--- src/rtl/booth_pkg.sv ---
// Shared constants for the radix-2 Booth multiplier controller and datapath.
package booth_pkg;

  localparam int unsigned DEFAULT_WIDTH = 16;

  // mux_sel_Shift encodings: the controller drives {Q[0], Q-1} straight through
  localparam logic [1:0] SEL_NOP0 = 2'b00;
  localparam logic [1:0] SEL_ADD  = 2'b01;
  localparam logic [1:0] SEL_SUB  = 2'b10;
  localparam logic [1:0] SEL_NOP1 = 2'b11;

  // mux_sel_Mul encodings
  localparam logic MUL_LOAD = 1'b0;
  localparam logic MUL_ITER = 1'b1;

endpackage

--- src/rtl/booth_step.sv ---
// One combinational Booth iteration: optional add/subtract of M into A, then
// an arithmetic right shift of {T, Q, Q-1} by one bit.
// Ports:
//   a, m       : WIDTH+1-bit accumulator and sign-extended multiplicand
//   q, qm1     : multiplier register and the Q-1 bit
//   sel        : 01 add M, 10 subtract M, 00/11 shift only
//   a_next_c, q_next_c, qm1_next_c : shifted results
module booth_step
  import booth_pkg::*;
#(
  parameter int unsigned WIDTH = DEFAULT_WIDTH
) (
  input  logic [WIDTH:0]   a,
  input  logic [WIDTH:0]   m,
  input  logic [WIDTH-1:0] q,
  input  logic             qm1,
  input  logic [1:0]       sel,
  output logic [WIDTH:0]   a_next_c,
  output logic [WIDTH-1:0] q_next_c,
  output logic             qm1_next_c
);

  logic [WIDTH:0] t;

  // Add/subtract modulo 2^(WIDTH+1), then shift with the guard bit replicated
  always_comb begin
    t = a;
    case (sel)
      SEL_ADD: t = a + m;
      SEL_SUB: t = a - m;
      default: t = a;
    endcase
    a_next_c   = {t[WIDTH], t[WIDTH:1]};
    q_next_c   = {t[0], q[WIDTH-1:1]};
    qm1_next_c = q[0];
  end

endmodule

--- src/rtl/booth_datapath.sv ---
// Arithmetic datapath of the 16x16 sequential signed Booth multiplier.
// Holds A (with guard bit), M, Q, Q-1 and the iteration counter.
// Ports:
//   clk, rst      : clock and asynchronous active-low reset
//   clear         : controller idle/abort, zeroes the counter, operands hold
//   mux_sel_Mul   : 0 load operands, 1 perform one Booth iteration
//   mux_sel_Shift : 01 add M, 10 subtract M, 00/11 shift only
//   multiplicand, multiplier : signed operands, sampled on the load cycle
//   count_comp    : counter has reached WIDTH
//   Qo_Q1         : {Q[0], Q-1} for the controller's decode
//   product       : {A[WIDTH-1:0], Q}
module booth_datapath
  import booth_pkg::*;
#(
  parameter int unsigned WIDTH = DEFAULT_WIDTH
) (
  input  logic               clk,
  input  logic               rst,
  input  logic               clear,
  input  logic               mux_sel_Mul,
  input  logic [1:0]         mux_sel_Shift,
  input  logic [WIDTH-1:0]   multiplicand,
  input  logic [WIDTH-1:0]   multiplier,
  output logic               count_comp,
  output logic [1:0]         Qo_Q1,
  output logic [2*WIDTH-1:0] product
);

  localparam int unsigned CNT_W = $clog2(WIDTH + 1);

  logic [WIDTH:0]   a_q;
  logic [WIDTH:0]   m_q;
  logic [WIDTH-1:0] q_q;
  logic             qm1_q;
  logic [CNT_W-1:0] cnt_q;

  logic [WIDTH:0]   a_step_c;
  logic [WIDTH-1:0] q_step_c;
  logic             qm1_step_c;
  logic             done_c;

  booth_step #(
    .WIDTH(WIDTH)
  ) u_step (
    .a          (a_q),
    .m          (m_q),
    .q          (q_q),
    .qm1        (qm1_q),
    .sel        (mux_sel_Shift),
    .a_next_c   (a_step_c),
    .q_next_c   (q_step_c),
    .qm1_next_c (qm1_step_c)
  );

  assign done_c = (cnt_q == CNT_W'(WIDTH));

  // Register update: clear > load > iterate; saturates once WIDTH steps are done
  always_ff @(posedge clk or negedge rst) begin
    if (!rst) begin
      a_q   <= '0;
      m_q   <= '0;
      q_q   <= '0;
      qm1_q <= 1'b0;
      cnt_q <= '0;
    end else if (clear) begin
      cnt_q <= '0;
    end else if (mux_sel_Mul == MUL_LOAD) begin
      a_q   <= '0;
      m_q   <= {multiplicand[WIDTH-1], multiplicand};
      q_q   <= multiplier;
      qm1_q <= 1'b0;
      cnt_q <= '0;
    end else if (!done_c) begin
      a_q   <= a_step_c;
      q_q   <= q_step_c;
      qm1_q <= qm1_step_c;
      cnt_q <= cnt_q + CNT_W'(1);
    end
  end

  // Outputs decode registers only; no input reaches them combinationally
  assign count_comp = done_c;
  assign Qo_Q1      = {q_q[0], qm1_q};
  assign product    = {a_q[WIDTH-1:0], q_q};

endmodule

--- config.mk ---
export PLATFORM = ihp-sg13g2
export DESIGN_NAME = booth_datapath
export DESIGN_NICKNAME = d
export VERILOG_FILES = /design/src/rtl/booth_pkg.sv /design/src/rtl/booth_step.sv /design/src/rtl/booth_datapath.sv
export SDC_FILE = /design/constraint.sdc
export NUM_CORES = 1
export LEC_CHECK = 0
export ABC_CLOCK_PERIOD_IN_PS = 2200
export BUFFER_PORTS_ARGS = -buffer_cell sg13g2_buf_2
export CORE_MARGIN = 18
export CORE_UTILIZATION = 45
export DETAILED_ROUTE_END_ITERATION = 6
export PLACE_DENSITY_LB_ADDON = 0.08
export SLEW_MARGIN = 15
export SYNTH_ARGS = -nofsm -noshare
export SYNTH_HDL_FRONTEND = slang
export SYNTH_SLANG_ARGS = --single-unit
--- constraint.sdc ---
create_clock -name clk -period 2.2 [get_ports clk]
set_input_delay 0.33 -clock clk [delete_from_list [all_inputs] [get_ports clk]]
set_output_delay 0.33 -clock clk [all_outputs]
set_load 0.02 [all_outputs]
Word level (Yosys, flattened, before mapping)
Index checks and enable logic that the tools add are counted.
Word-level totals
  input bits: 38
  register bits after elaboration: 55
  logic and storage cells: 27
  output and inout port bits: 35
Operators by class
  reductions and logical operators: 2
  bitwise operators: 2
  multiplexer cells: 10
  $add $sub $neg: 3
  equal/unequal tests: 5
Operators with widths (count)
  17-bit 2-to-1 mux: 2
  17-bit one-hot mux with 2 select lines: 1
  16-bit 2-to-1 mux: 2
  17-bit adder: 1
  17-bit subtractor: 1
  5-bit 2-to-1 mux: 3
  5-bit by 1-bit adder with 5-bit output, second input constant: 1
  5-bit equality test, second input constant: 1
  2-bit AND reduction: 2
  3-bit inequality test, second input constant: 1
  2-bit by 1-bit equality test with 1-bit output, second input constant: 1
  2-bit equality test, second input constant: 1
  1-bit 2-to-1 mux: 2
  2-bit inequality test, second input constant: 1
  1-bit NOT: 2

Depth between registers and ports, before layout
Gate-level depths: netlist of run 1.
  word-level depth: 4
  depth in mapped cells: 18
  depth with buffers taken out: 14

Hierarchy
From an unflattened synthesis of run 1, not the netlist that was laid out.
Second synthesis, totals
  cells, all modules: 613
  area, all modules: 8848.0 um^2
Modules (own cells, without submodules)
  booth_datapath: instances 1, sequential area each 2694.4 um^2, area each 5787.3 um^2, cells each 311
  booth_step: instances 1, sequential area each 0.0 um^2, area each 3060.6 um^2, cells each 302

Least setup slack after synthesis of run 1
OpenSTA, ideal clock, no wires.
  kind: input to register
  from: in mux_sel_Shift[0]
  to: reg a_q[14]
  slack: -0.177 ns
  stages: 18
  required time: 2.081 ns
  arrival time: 2.258 ns
  library setup time: 0.119 ns
  buffers on the path: 4
  cell sequence: nand2b_1 -> buf_8 -> a22oi_1 -> a221oi_1 -> nor2_1 -> a221oi_1 -> buf_2 -> a21o_2 -> a221oi_1 -> buf_4 -> o21ai_1 -> buf_4 -> nor3_2 -> mux2_1 -> o21ai_1 -> a21oi_1 -> nor3_1 -> nand3b_1
Between the ends
  cells in the longest elaborated chain, start to end: 4
  elaborated cells between the ends (all ways): 5
  classes of those cells: 2 x eq/ne; 3 x mux
Ends and longest elaborated chain
  start: declaration: RTL line booth_datapath.sv:21  | input logic [1:0] mux_sel_Shift,
  2-bit equality test or 2-bit by 1-bit equality test with 1-bit output (tied branches): RTL line booth_step.sv:28  | case (sel)
  17-bit one-hot mux with 2 select lines *: RTL line booth_step.sv:28
  17-bit 2-to-1 mux *: RTL line booth_datapath.sv:73  | end else if (!done_c) begin
  17-bit 2-to-1 mux *: RTL line booth_datapath.sv:67  | end else if (mux_sel_Mul == MUL_LOAD) begin
  end signal: assignment: RTL line booth_datapath.sv:74  | a_q <= a_step_c;
  end: declaration: RTL line booth_datapath.sv:31  | logic [WIDTH:0] a_q;
Mark *: on every way between the ends. The rest lies on a longest branch, timed or not. The select of a mux whose other input is x is not followed.
A chain may end at the register's enable or synchronous reset.

Worst setup path after layout of run 1
  from: reg m_q[0]
  to: reg a_q[14]
Between the ends
  cells in the longest elaborated chain, start to end: 4
  elaborated cells between the ends (all ways): 5
  classes of those cells: 2 x add/sub; 3 x mux
Ends and longest elaborated chain
  start: declaration: RTL line booth_datapath.sv:32  | logic [WIDTH:0] m_q;
  start signal: assignment: RTL line booth_datapath.sv:69  | m_q <= {multiplicand[WIDTH-1], multiplicand};
  17-bit subtractor or 17-bit adder (tied branches): RTL line booth_step.sv:30, booth_step.sv:29
  17-bit one-hot mux with 2 select lines *: RTL line booth_step.sv:28
  17-bit 2-to-1 mux *: RTL line booth_datapath.sv:73
  17-bit 2-to-1 mux *: RTL line booth_datapath.sv:67
Marked as above.

==> flow_summary.yaml, run 1 <==
status:
  status: "complete, but fails checks"
  violations: "setup timing"
sta:
  setup_viol: 10
  finalHoldViolCount: 0
  fin_crit_ns: 2.45
  max_freq_mhz: 409
  fin_ws_ns: -0.245
  period_share: 1.11
  finClkSkew_ns: 0.0111
  rsz0062_at_grt: "yes"
  drv_fanout: 0
  worst_slew_pin_slew_ns: 0.509
  drv_slew: 0
  maxSlewHeadroom: 0.797
die:
  taps: 0
  fp.dieH_um: 164
  rows: 33
  die_w_um: 164
  ios: 73
  initial_core_util: 0.465
  core_um2: 15900
  die_area_um2: 27000
flow_run:
  maxCapViolCount: 0
synth:
  yosys_warnings: 1
  synthCells: 528
  avgSynthCellArea_um2: 14.0
  ys_seq_elements: 54
  synth_ff_type: "dfrbpq_1"
  post_synth_num_cell_types: 39
  yosysSeqAreaShare: 0.357
  synthesis.nets: 566
  syn_area_um2: 7410
global_route:
  grtUsageTotal: 0.0910
  grt_pass1_wl_mm: 28.6
  grt_antenna_before_repair: 0
  grt_max_degree: 9
  overflow: 0
  grt_pass1_vias: 4527
cts:
  clk_latency_ns: 0.24
  cts_hold_buffers: 0
  clock-sinks: 54
  htreeDepth: 3
  cts_buffer_depth: 2
  cts-root-buf: "buf_4"
  cts_made_buffers: 9
  tritoncts: "built"
  cts.clk_slew.worst_paths_ns: 0.06
route:
  drtAntennaViolNets: 0
  drt_first_pass_iters: 4
  avgViaCountPerCell: 5.80
  metal4WireLength_um: 792
  drt-initial-drc-count: 235
  metal3WireLength_mm: 7.33
  wire_per_inst_um: 23.2
  drc_errors: 0
  wirelength_metal2_mm: 9.57
  vias: 4433
  wl_mm: 17.7
worst_setup_path:
  crit_path_end_kind: "register"
  crit_path_start_kind: "register"
  cp_max_fo: 7
  required_ns: 2.32
  critical_path_class: "register to register"
  arrival_ns: 2.57
pwr:
  irDropWorstVdd_uv: 3560
  clkPwrFrac: 0.114
  total_power_mw: 3.35
  p_sw_mw: 1.04
  seqPwrFrac: 0.484
  power_leakage_nw: 452
  pwr-share-comb: 0.402
  p_int_mw: 2.32
  p_per_area_nw_per_um2: 358
  swShare: 0.309
finish:
  diodes: 0
  final_nets: 802
  instances_no_fill: 764
  drive_gt1_frac: 0.199
  final_util: 0.588
  final_area_um2: 9370
  area_growth_pct: 26.5
  nFillCells: 922
hold_path:
  min_path_type: "primary input to register"
place:
  placedCellCount: 684
  placed_cell_area_um2: 8530
  routabilityCongestion: 0.471
  dp_hpwl_mm: 12.7
  io_buffers: 72
[through the flow]
| step | worst slack, ns | hold slack (ns) | TNS, ns |
|---|---|---|---|
| detailed placement | -0.362 | 0.285 | -1.92 |
| CTS | -0.122 | 0.226 | -0.460 |
| finish | -0.245 | 0.240 | -1.23 |
| global route | -0.395 | 0.214 | -2.80 |
| global placement | -0.313 | 0.282 | -1.55 |
| floorplan | -0.172 | 0.275 | -0.411 |
[path summary, 6_finish.rpt]
| kind | from | endpoint | slack [ns] | cells past startpoint |
|---|---|---|---|---|
| worst min register to register | q_q[1] | q_q[1] | 0.30 | 2 |
| worst max register to register | m_q[0] | a_q[14] | -0.25 | 20 |
| min in group asynchronous | rst | m_q[9] | 0.49 | 2 |
| worst min-delay path | multiplicand[10] | m_q[10] | 0.24 | 3 |
| max in group asynchronous | rst | m_q[2] | 1.29 | 4 |
| worst max-delay path | m_q[0] | a_q[14] | -0.25 | 20 |
[logic make-up after synthesis]
family	synth area share
compound gates	0.191
simple gates	0.242
flops	0.357
mux	0.0345
xor+xnor	0.0940
buf+inv	0.0815
[cells in the final DEF (no fill, tap or decap), types with 2 or more instances in the layout]
master    count
buf_1       167
buf_2        97
o21ai_1      73
nand2_1      68
dfrbpq_1     51
nor2_1       37
a21oi_1      34
xnor2_1      34
and2_1       20
inv_1        15
xor2_1       14
mux2_1       13
buf_4        13
a22oi_1      12
nand3_1      12
nand2b_1      9
a221oi_1      9
a21oi_2       9
nor3_1        8
a21o_1        7
and3_1        7
nor2_2        7
or2_1         6
nor2b_1       5
nor3_2        5
nand4_1       4
nand2_2       4
dfrbpq_2      3
buf_8         3
nor4_1        2
nor4_2        2
nor2b_2       2
nand2b_2      2
and4_1        2
nand3b_1      2
[flip-flops by register name, summed over array words and instances (netlist names)]
name   flops
m_q       16
a_q       16
q_q       16
qm1_q      1
cnt_q      5
[worst max-delay path: stages, from the launching register on]
cell and delay, ns:
dfrbpq_2 0.21, buf_8 0.09, nor2b_2 0.10, and3_1 0.13
a221oi_1 0.05, buf_2 0.11, nor2_2 0.07, buf_1 0.09
a221oi_1 0.08, buf_1 0.10, a21o_1 0.11, a221oi_1 0.13
buf_2 0.13, o21ai_1 0.09, buf_2 0.10, nor3_2 0.11
mux2_1 0.19, o21ai_1 0.14, and3_1 0.18, nor3_2 0.05
nand3b_1 0.09
[layout make-up]
class                   count  area, um2  share of cell area
flip-flops and latches     54       2650               0.283
clock inverters             2       10.9             0.00116
multi-input cells         415       4290               0.458
repair buffers            271       2220               0.237
clock buffers               9        131              0.0139
inverters                  13       70.8             0.00755
[routing by layer]
metal | vias to the layer above | part of all wire | global-route usage
Metal5 | - | 0 | 0
Metal4 | 0 | 0.045 | 0.00494
Metal3 | 129 | 0.41 | 0.135
Metal2 | 1992 | 0.54 | 0.236
Metal1 | 2312 | - | -
[Yosys cell counts (6+ instances only)]
library cell  instances  area share
nand3_1              12       0.015
dfrbpq_1             54        0.36
buf_4                 7       0.014
and3_1                7       0.012
and2_1               21       0.026
o21ai_1              73       0.089
a21oi_1              43       0.053
buf_2                 7      0.0086
a221oi_1              9       0.018
nand2_1              71       0.070
nor2b_1               6      0.0073
nor2_1               43       0.042
or2_1                 6      0.0073
inv_1                13      0.0096
mux2_1               13       0.032
xor2_1               14       0.027
nor3_1               12       0.015
buf_8                 6       0.019
buf_1                25       0.024
xnor2_1              34       0.067
nand2b_1              9       0.011
a22oi_1              12       0.018
a21o_1                7       0.012
[power groups by stage]
stage               registers [mW]  logic, mW  clock network, mW
finish                        1.62       1.35              0.384
global route                  1.64       1.49              0.434
CTS                           1.62       1.29              0.396
detailed placement            1.64       1.06                  0
global placement              1.63       1.05                  0
floorplan                     1.65      0.720                  0
[what timing repair did]
action | 4_1_cts | 5_1_grt
setup buffers | 87 | 10
pin swaps | 40 | 39
setup endpoints to repair | 8 | 12
gates resized for setup | 17 | 27
No activity file was read; power rests on OpenSTA's default activity.
==> inputs of run 2 (changes only) <==
Settings changed: ABC_CLOCK_PERIOD_IN_PS 2200 to 3080, HOLD_SLACK_MARGIN set to 0.1, SETUP_SLACK_MARGIN set to 0.1.
Clock period 2.2 ns to 3.08 ns, I/O delays scaled along.
==> flow_summary.yaml, run 2 (synthesis gave the netlist of run 1 again) <==
status:
  status: "complete, no violations"
sta:
  finClkSkew_ns: 0.00860
  max_freq_mhz: 364
  final.setup.tns_ns: 0
  whs_ns: 0.295
  drv_slew: 0
  setup_viol: 0
  period_share: 0.892
  worst_slew_pin_slew_ns: 0.571
  finalHoldViolCount: 0
  fin_ws_ns: 0.334
  maxSlewHeadroom: 0.772
  drv_fanout: 0
  rsz0062_at_grt: "no"
  fin_crit_ns: 2.75
route:
  wire_per_inst_um: 25.0
  metal3WireLength_mm: 7.01
  metal4WireLength_um: 483
  drtAntennaViolNets: 0
  drt-initial-drc-count: 231
  wl_mm: 15.4
  drt_first_pass_iters: 5
  avgViaCountPerCell: 6.21
  vias: 3823
  wirelength_metal2_mm: 7.89
  drc_errors: 0
worst_setup_path:
  cp_top_family: "compound AO/OA/AOI/OAI gates"
  crit_path_start_kind: "primary input"
  cp_slowest_cell: "o21ai_1"
  arrival_ns: 2.85
  crit-reg2reg-launch: "a_q[0]"
  required_ns: 3.18
  r2r_slack_ns: 0.33
  reg2reg_depth: 16
  path_cells: "buf_2 > nand2b_1 > and3_1 > a221oi_1 > nor2_1 > a221oi_1 > buf_1 > a21o_1 > a221oi_1 > o21ai_1 > nor2_2 > o21ai_1 > or2_1 > and3_1 > xnor2_1 > o21ai_1"
  critical_path_class: "primary input to register"
  cpPeakStageDelay_ns: 0.34
  timing.rr.end: "a_q[13]"
  crit_path_end_kind: "register"
  cp_max_fo: 8
  cp_num_buf_inv: 2
place:
  dp_hpwl_mm: 11.9
  dpl_worst_slack_ns: 0.143
  routabilityCongestion: 0.476
  io_buffers: 72
pwr:
  seqPwrFrac: 0.550
  irDropWorstVdd_uv: 2990
  swShare: 0.298
  pwr-share-comb: 0.321
  p_per_area_nw_per_um2: 263
  clkPwrFrac: 0.129
  p_int_mw: 1.49
  power_leakage_nw: 524
  p_sw_mw: 0.633
finish:
  diodes: 0
  mostFrequentLayoutCell: "buf_2"
  drive_gt1_frac: 0.154
  final_util: 0.505
  reg.largest.list: "a_q x16, m_q x16, q_q x16"
  area_growth_pct: 8.59
  mostFrequentLayoutCells: "buf_2, o21ai_1, nand2_1"
  multiInputGateArea_um2: 4160
  seqCellArea_um2: 2650
  nFillCells: 975
  final_nets: 654
global_route:
  grt_max_degree: 9
  grt_antenna_before_repair: 0
  grt_pass1_vias: 3864
  overflow: 0
  grt_pass1_wl_mm: 24.4
  grtUsageTotal: 0.0775
die:
  die_area_um2: 27000
  die_w_um: 164
  taps: 0
  rows: 33
  fp.dieH_um: 164
  ios: 73
  initial_core_util: 0.465
  core_um2: 15900
cts:
  htreeDepth: 3
  clock-sinks: 54
  cts_buffer_depth: 2
  tritoncts: "built"
  cts.clk_slew.worst_paths_ns: 0.05
  clk_latency_ns: 0.24
  cts-root-buf: "buf_4"
  cts_made_buffers: 9
hold_path:
  holdPathStages: 2
  min_to: "q_q[6]"
  min_from: "q_q[6]"
  min_path_type: "register to register"
flow_run:
  maxCapViolCount: 0
run 2: changes by cell type in the layout (fill, tap and decap cells not counted), moves of 3 or more:
cell / previous run / this run
a21oi_2: 9 / 0
nand2_2: 4 / 1
nor3_1: 8 / 12
nor2_1: 37 / 43
dfrbpq_2: 3 / 0
nor2_2: 7 / 1
nand2_1: 68 / 71
buf_4: 13 / 9
dfrbpq_1: 51 / 54
buf_2: 97 / 75
a21oi_1: 34 / 43
nor3_2: 5 / 1
buf_1: 167 / 48
buf_8: 3 / 0
run 2: layout make-up:
type,instances,area share
repair buffers,123,0.128
clock buffers,9,0.0162
inverters,13,0.00879
multi-input cells,415,0.517
flip-flops and latches,54,0.329
clock inverters,2,0.00135
run 2: power groups by stage:
stage	sequential (mW)	combinational, mW	clock (mW)
3_5_place_dp	1.18	0.672	0
4_1_cts	1.17	0.676	0.284
6_report	1.17	0.680	0.274
2_1_floorplan	1.18	0.512	0
3_3_place_gp	1.18	0.664	0
5_1_grt	1.18	0.755	0.308
run 2: worst max-delay path by stage:
stage          cells past startpoint             start  endpoint
6_report                          16  mux_sel_Shift[0]   a_q[13]
5_1_grt                           16            a_q[0]   a_q[13]
4_1_cts                           16            a_q[0]   a_q[13]
3_5_place_dp                      16  mux_sel_Shift[0]   a_q[13]
3_3_place_gp                      16  mux_sel_Shift[0]   a_q[13]
2_1_floorplan                     18  mux_sel_Shift[0]   a_q[14]
run 2: repair_timing:
| action | in CTS | in global routing |
|---|---|---|
| hold buffers | 0 | 0 |
| setup buffers | 0 | 3 |
| endpoints found under the setup margin | 0 | 2 |
| gates resized for setup | 0 | 0 |
| hold endpoints to repair | 0 | 0 |
run 2: layer usage:
metal   GRT usage  vias up  share of wire
Metal2      0.191     1711           0.51
Metal5          0        -              0
Metal4          0        0          0.031
Metal3      0.126      100           0.46
Metal1          -     2012              -
run 2: per-stage QoR:
stage,cells,power [mW],cell area [um2]
final,616,2.12,8050
after global routing,616,2.24,8050
after CTS,613,2.13,8020
after detailed placement,602,1.85,7880
after global placement,602,1.84,7880
after floorplan,528,1.69,7410
run 2: worst min-delay path, cell delays in order, from the launching register on:
cell and delay, ns:
dfrbpq_1 0.19, nand2_1 0.04, o21ai_1 0.04
==> inputs of run 3 (changes only) <==
Settings changed: RECOVER_POWER set to 50.
==> flow_summary.yaml, run 3 (synthesis gave the netlist of run 1 again) <==
hold_path:
  min_to: "q_q[6]"
  holdPathStages: 2
  min_path_type: "register to register"
  min_from: "q_q[6]"
worst_setup_path:
  cp_max_fo: 7
  critical_path_class: "register to register"
  cp_num_buf_inv: 2
  arrival_ns: 2.86
  r2r_slack_ns: 0.32
  cpPeakStageDelay_ns: 0.35
  crit_path_end_kind: "register"
  path_cells: "buf_1 > nand2b_1 > a22oi_1 > a221oi_1 > nor2_1 > a221oi_1 > buf_1 > a21o_1 > a221oi_1 > o21ai_1 > nor2_2 > o21ai_1 > or2_1 > and3_1 > xnor2_1 > o21ai_1"
  cp_top_family: "compound AO/OA/AOI/OAI gates"
  crit-reg2reg-launch: "a_q[0]"
  required_ns: 3.18
  crit_path_start_kind: "register"
  timing.rr.end: "a_q[13]"
  reg2reg_depth: 16
  cp_slowest_cell: "o21ai_1"
cts:
  clk_latency_ns: 0.24
  cts_buffer_depth: 2
  cts-root-buf: "buf_4"
  tritoncts: "built"
  cts.clk_slew.worst_paths_ns: 0.06
  cts_hold_buffers: 0
  clock-sinks: 54
  cts_made_buffers: 9
  htreeDepth: 3
  cts_setup_buffers: 0
  ctsResizeCount: 0
place:
  dpl_worst_slack_ns: 0.143
  io_buffers: 72
  routabilityCongestion: 0.476
  dp_hpwl_mm: 11.9
  placed_cell_area_um2: 7880
finish:
  diodes: 0
  mostFrequentLayoutCell: "buf_1"
  drive_gt1_frac: 0.106
  multiInputGateArea_um2: 4160
  final_area_um2: 7990
  final_nets: 654
  nFillCells: 984
  mostFrequentLayoutCells: "buf_1, o21ai_1, nand2_1"
  reg.largest.list: "a_q x16, m_q x16, q_q x16"
  seqCellArea_um2: 2650
  area_growth_pct: 7.86
route:
  drtAntennaViolNets: 0
  drc_errors: 0
  wire_per_inst_um: 24.9
  wl_mm: 15.3
  vias: 3815
  drt_first_pass_iters: 4
  drt-initial-drc-count: 286
  avgViaCountPerCell: 6.19
sta:
  drv_fanout: 0
  fin_ws_ns: 0.325
  maxSlewHeadroom: 0.773
  max_freq_mhz: 363
  rsz0062_at_grt: "no"
  whs_ns: 0.293
  finClkSkew_ns: 0.00952
  fin_crit_ns: 2.76
  finalHoldViolCount: 0
  setup_viol: 0
  final.setup.tns_ns: 0
  worst_slew_pin_slew_ns: 0.568
  drv_slew: 0
  period_share: 0.895
global_route:
  grt_pass1_wl_mm: 24.4
  overflow: 0
  grt_pass1_vias: 3864
  grt_max_degree: 9
  grtUsageTotal: 0.0775
  grt_antenna_before_repair: 0
die:
  core_um2: 15900
  die_w_um: 164
  taps: 0
  ios: 73
  rows: 33
  initial_core_util: 0.465
  fp.dieH_um: 164
  die_area_um2: 27000
pwr:
  p_per_area_nw_per_um2: 264
  clkPwrFrac: 0.130
  swShare: 0.300
  power_leakage_nw: 524
  irDropWorstVdd_uv: 2980
  pwr-share-comb: 0.317
  p_sw_mw: 0.632
  seqPwrFrac: 0.553
  p_int_mw: 1.47
status:
  status: "complete, no violations"
flow_run:
  maxCapViolCount: 0
==> run 3: cell count changes in the layout (fill, tap and decap cells not counted) <==
cell   previous run  this run
buf_2            75        45
buf_1            48        78
==> run 3: worst max-delay path by stage <==
| stage | startpoint | to | depth (start not counted) |
|---|---|---|---|
| 6_report | a_q[0] | a_q[13] | 16 |
| 3_3_place_gp | mux_sel_Shift[0] | a_q[13] | 16 |
| 3_5_place_dp | mux_sel_Shift[0] | a_q[13] | 16 |
| 2_1_floorplan | mux_sel_Shift[0] | a_q[14] | 18 |
| 4_1_cts | a_q[0] | a_q[13] | 16 |
| 5_1_grt | a_q[0] | a_q[13] | 16 |
==> run 3: power groups by stage <==
stage | Combinational (mW) | Clock [mW] | Sequential (mW)
after floorplan | 0.512 | 0 | 1.18
after global placement | 0.664 | 0 | 1.18
after detailed placement | 0.672 | 0 | 1.18
after CTS | 0.676 | 0.284 | 1.17
after global routing | 0.743 | 0.308 | 1.18
final | 0.668 | 0.275 | 1.16
==> run 3: layer usage <==
metal / wire length (um) / share of wire / vias up / track usage
Metal5: 8 / 0.00052 / - / 0
Metal2: 7860 / 0.51 / 1710 / 0.191
Metal3: 7000 / 0.46 / 93 / 0.126
Metal1: - / - / 2010 / -
Metal4: 461 / 0.030 / 2 / 0
==> run 3: area by class of cell <==
type,instances,area share
clock inverter,2,0.00136
timing repair buffer,123,0.122
multi-input combinational,415,0.521
sequential,54,0.331
inverter,13,0.00885
clock buffer,9,0.0163
==> run 3: stage by stage <==
stage               utilization  std cells  total power, mW
finish                    0.502        616             2.11
global route              0.502        616             2.23
CTS                       0.504        613             2.13
detailed placement        0.495        602             1.85
global placement          0.495        602             1.84
floorplan                     -        528             1.69
==> run 3: tightest hold or removal path: stages (launching register included) <==
cell and delay, ns:
dfrbpq_1 0.19, nand2_1 0.04, o21ai_1 0.04
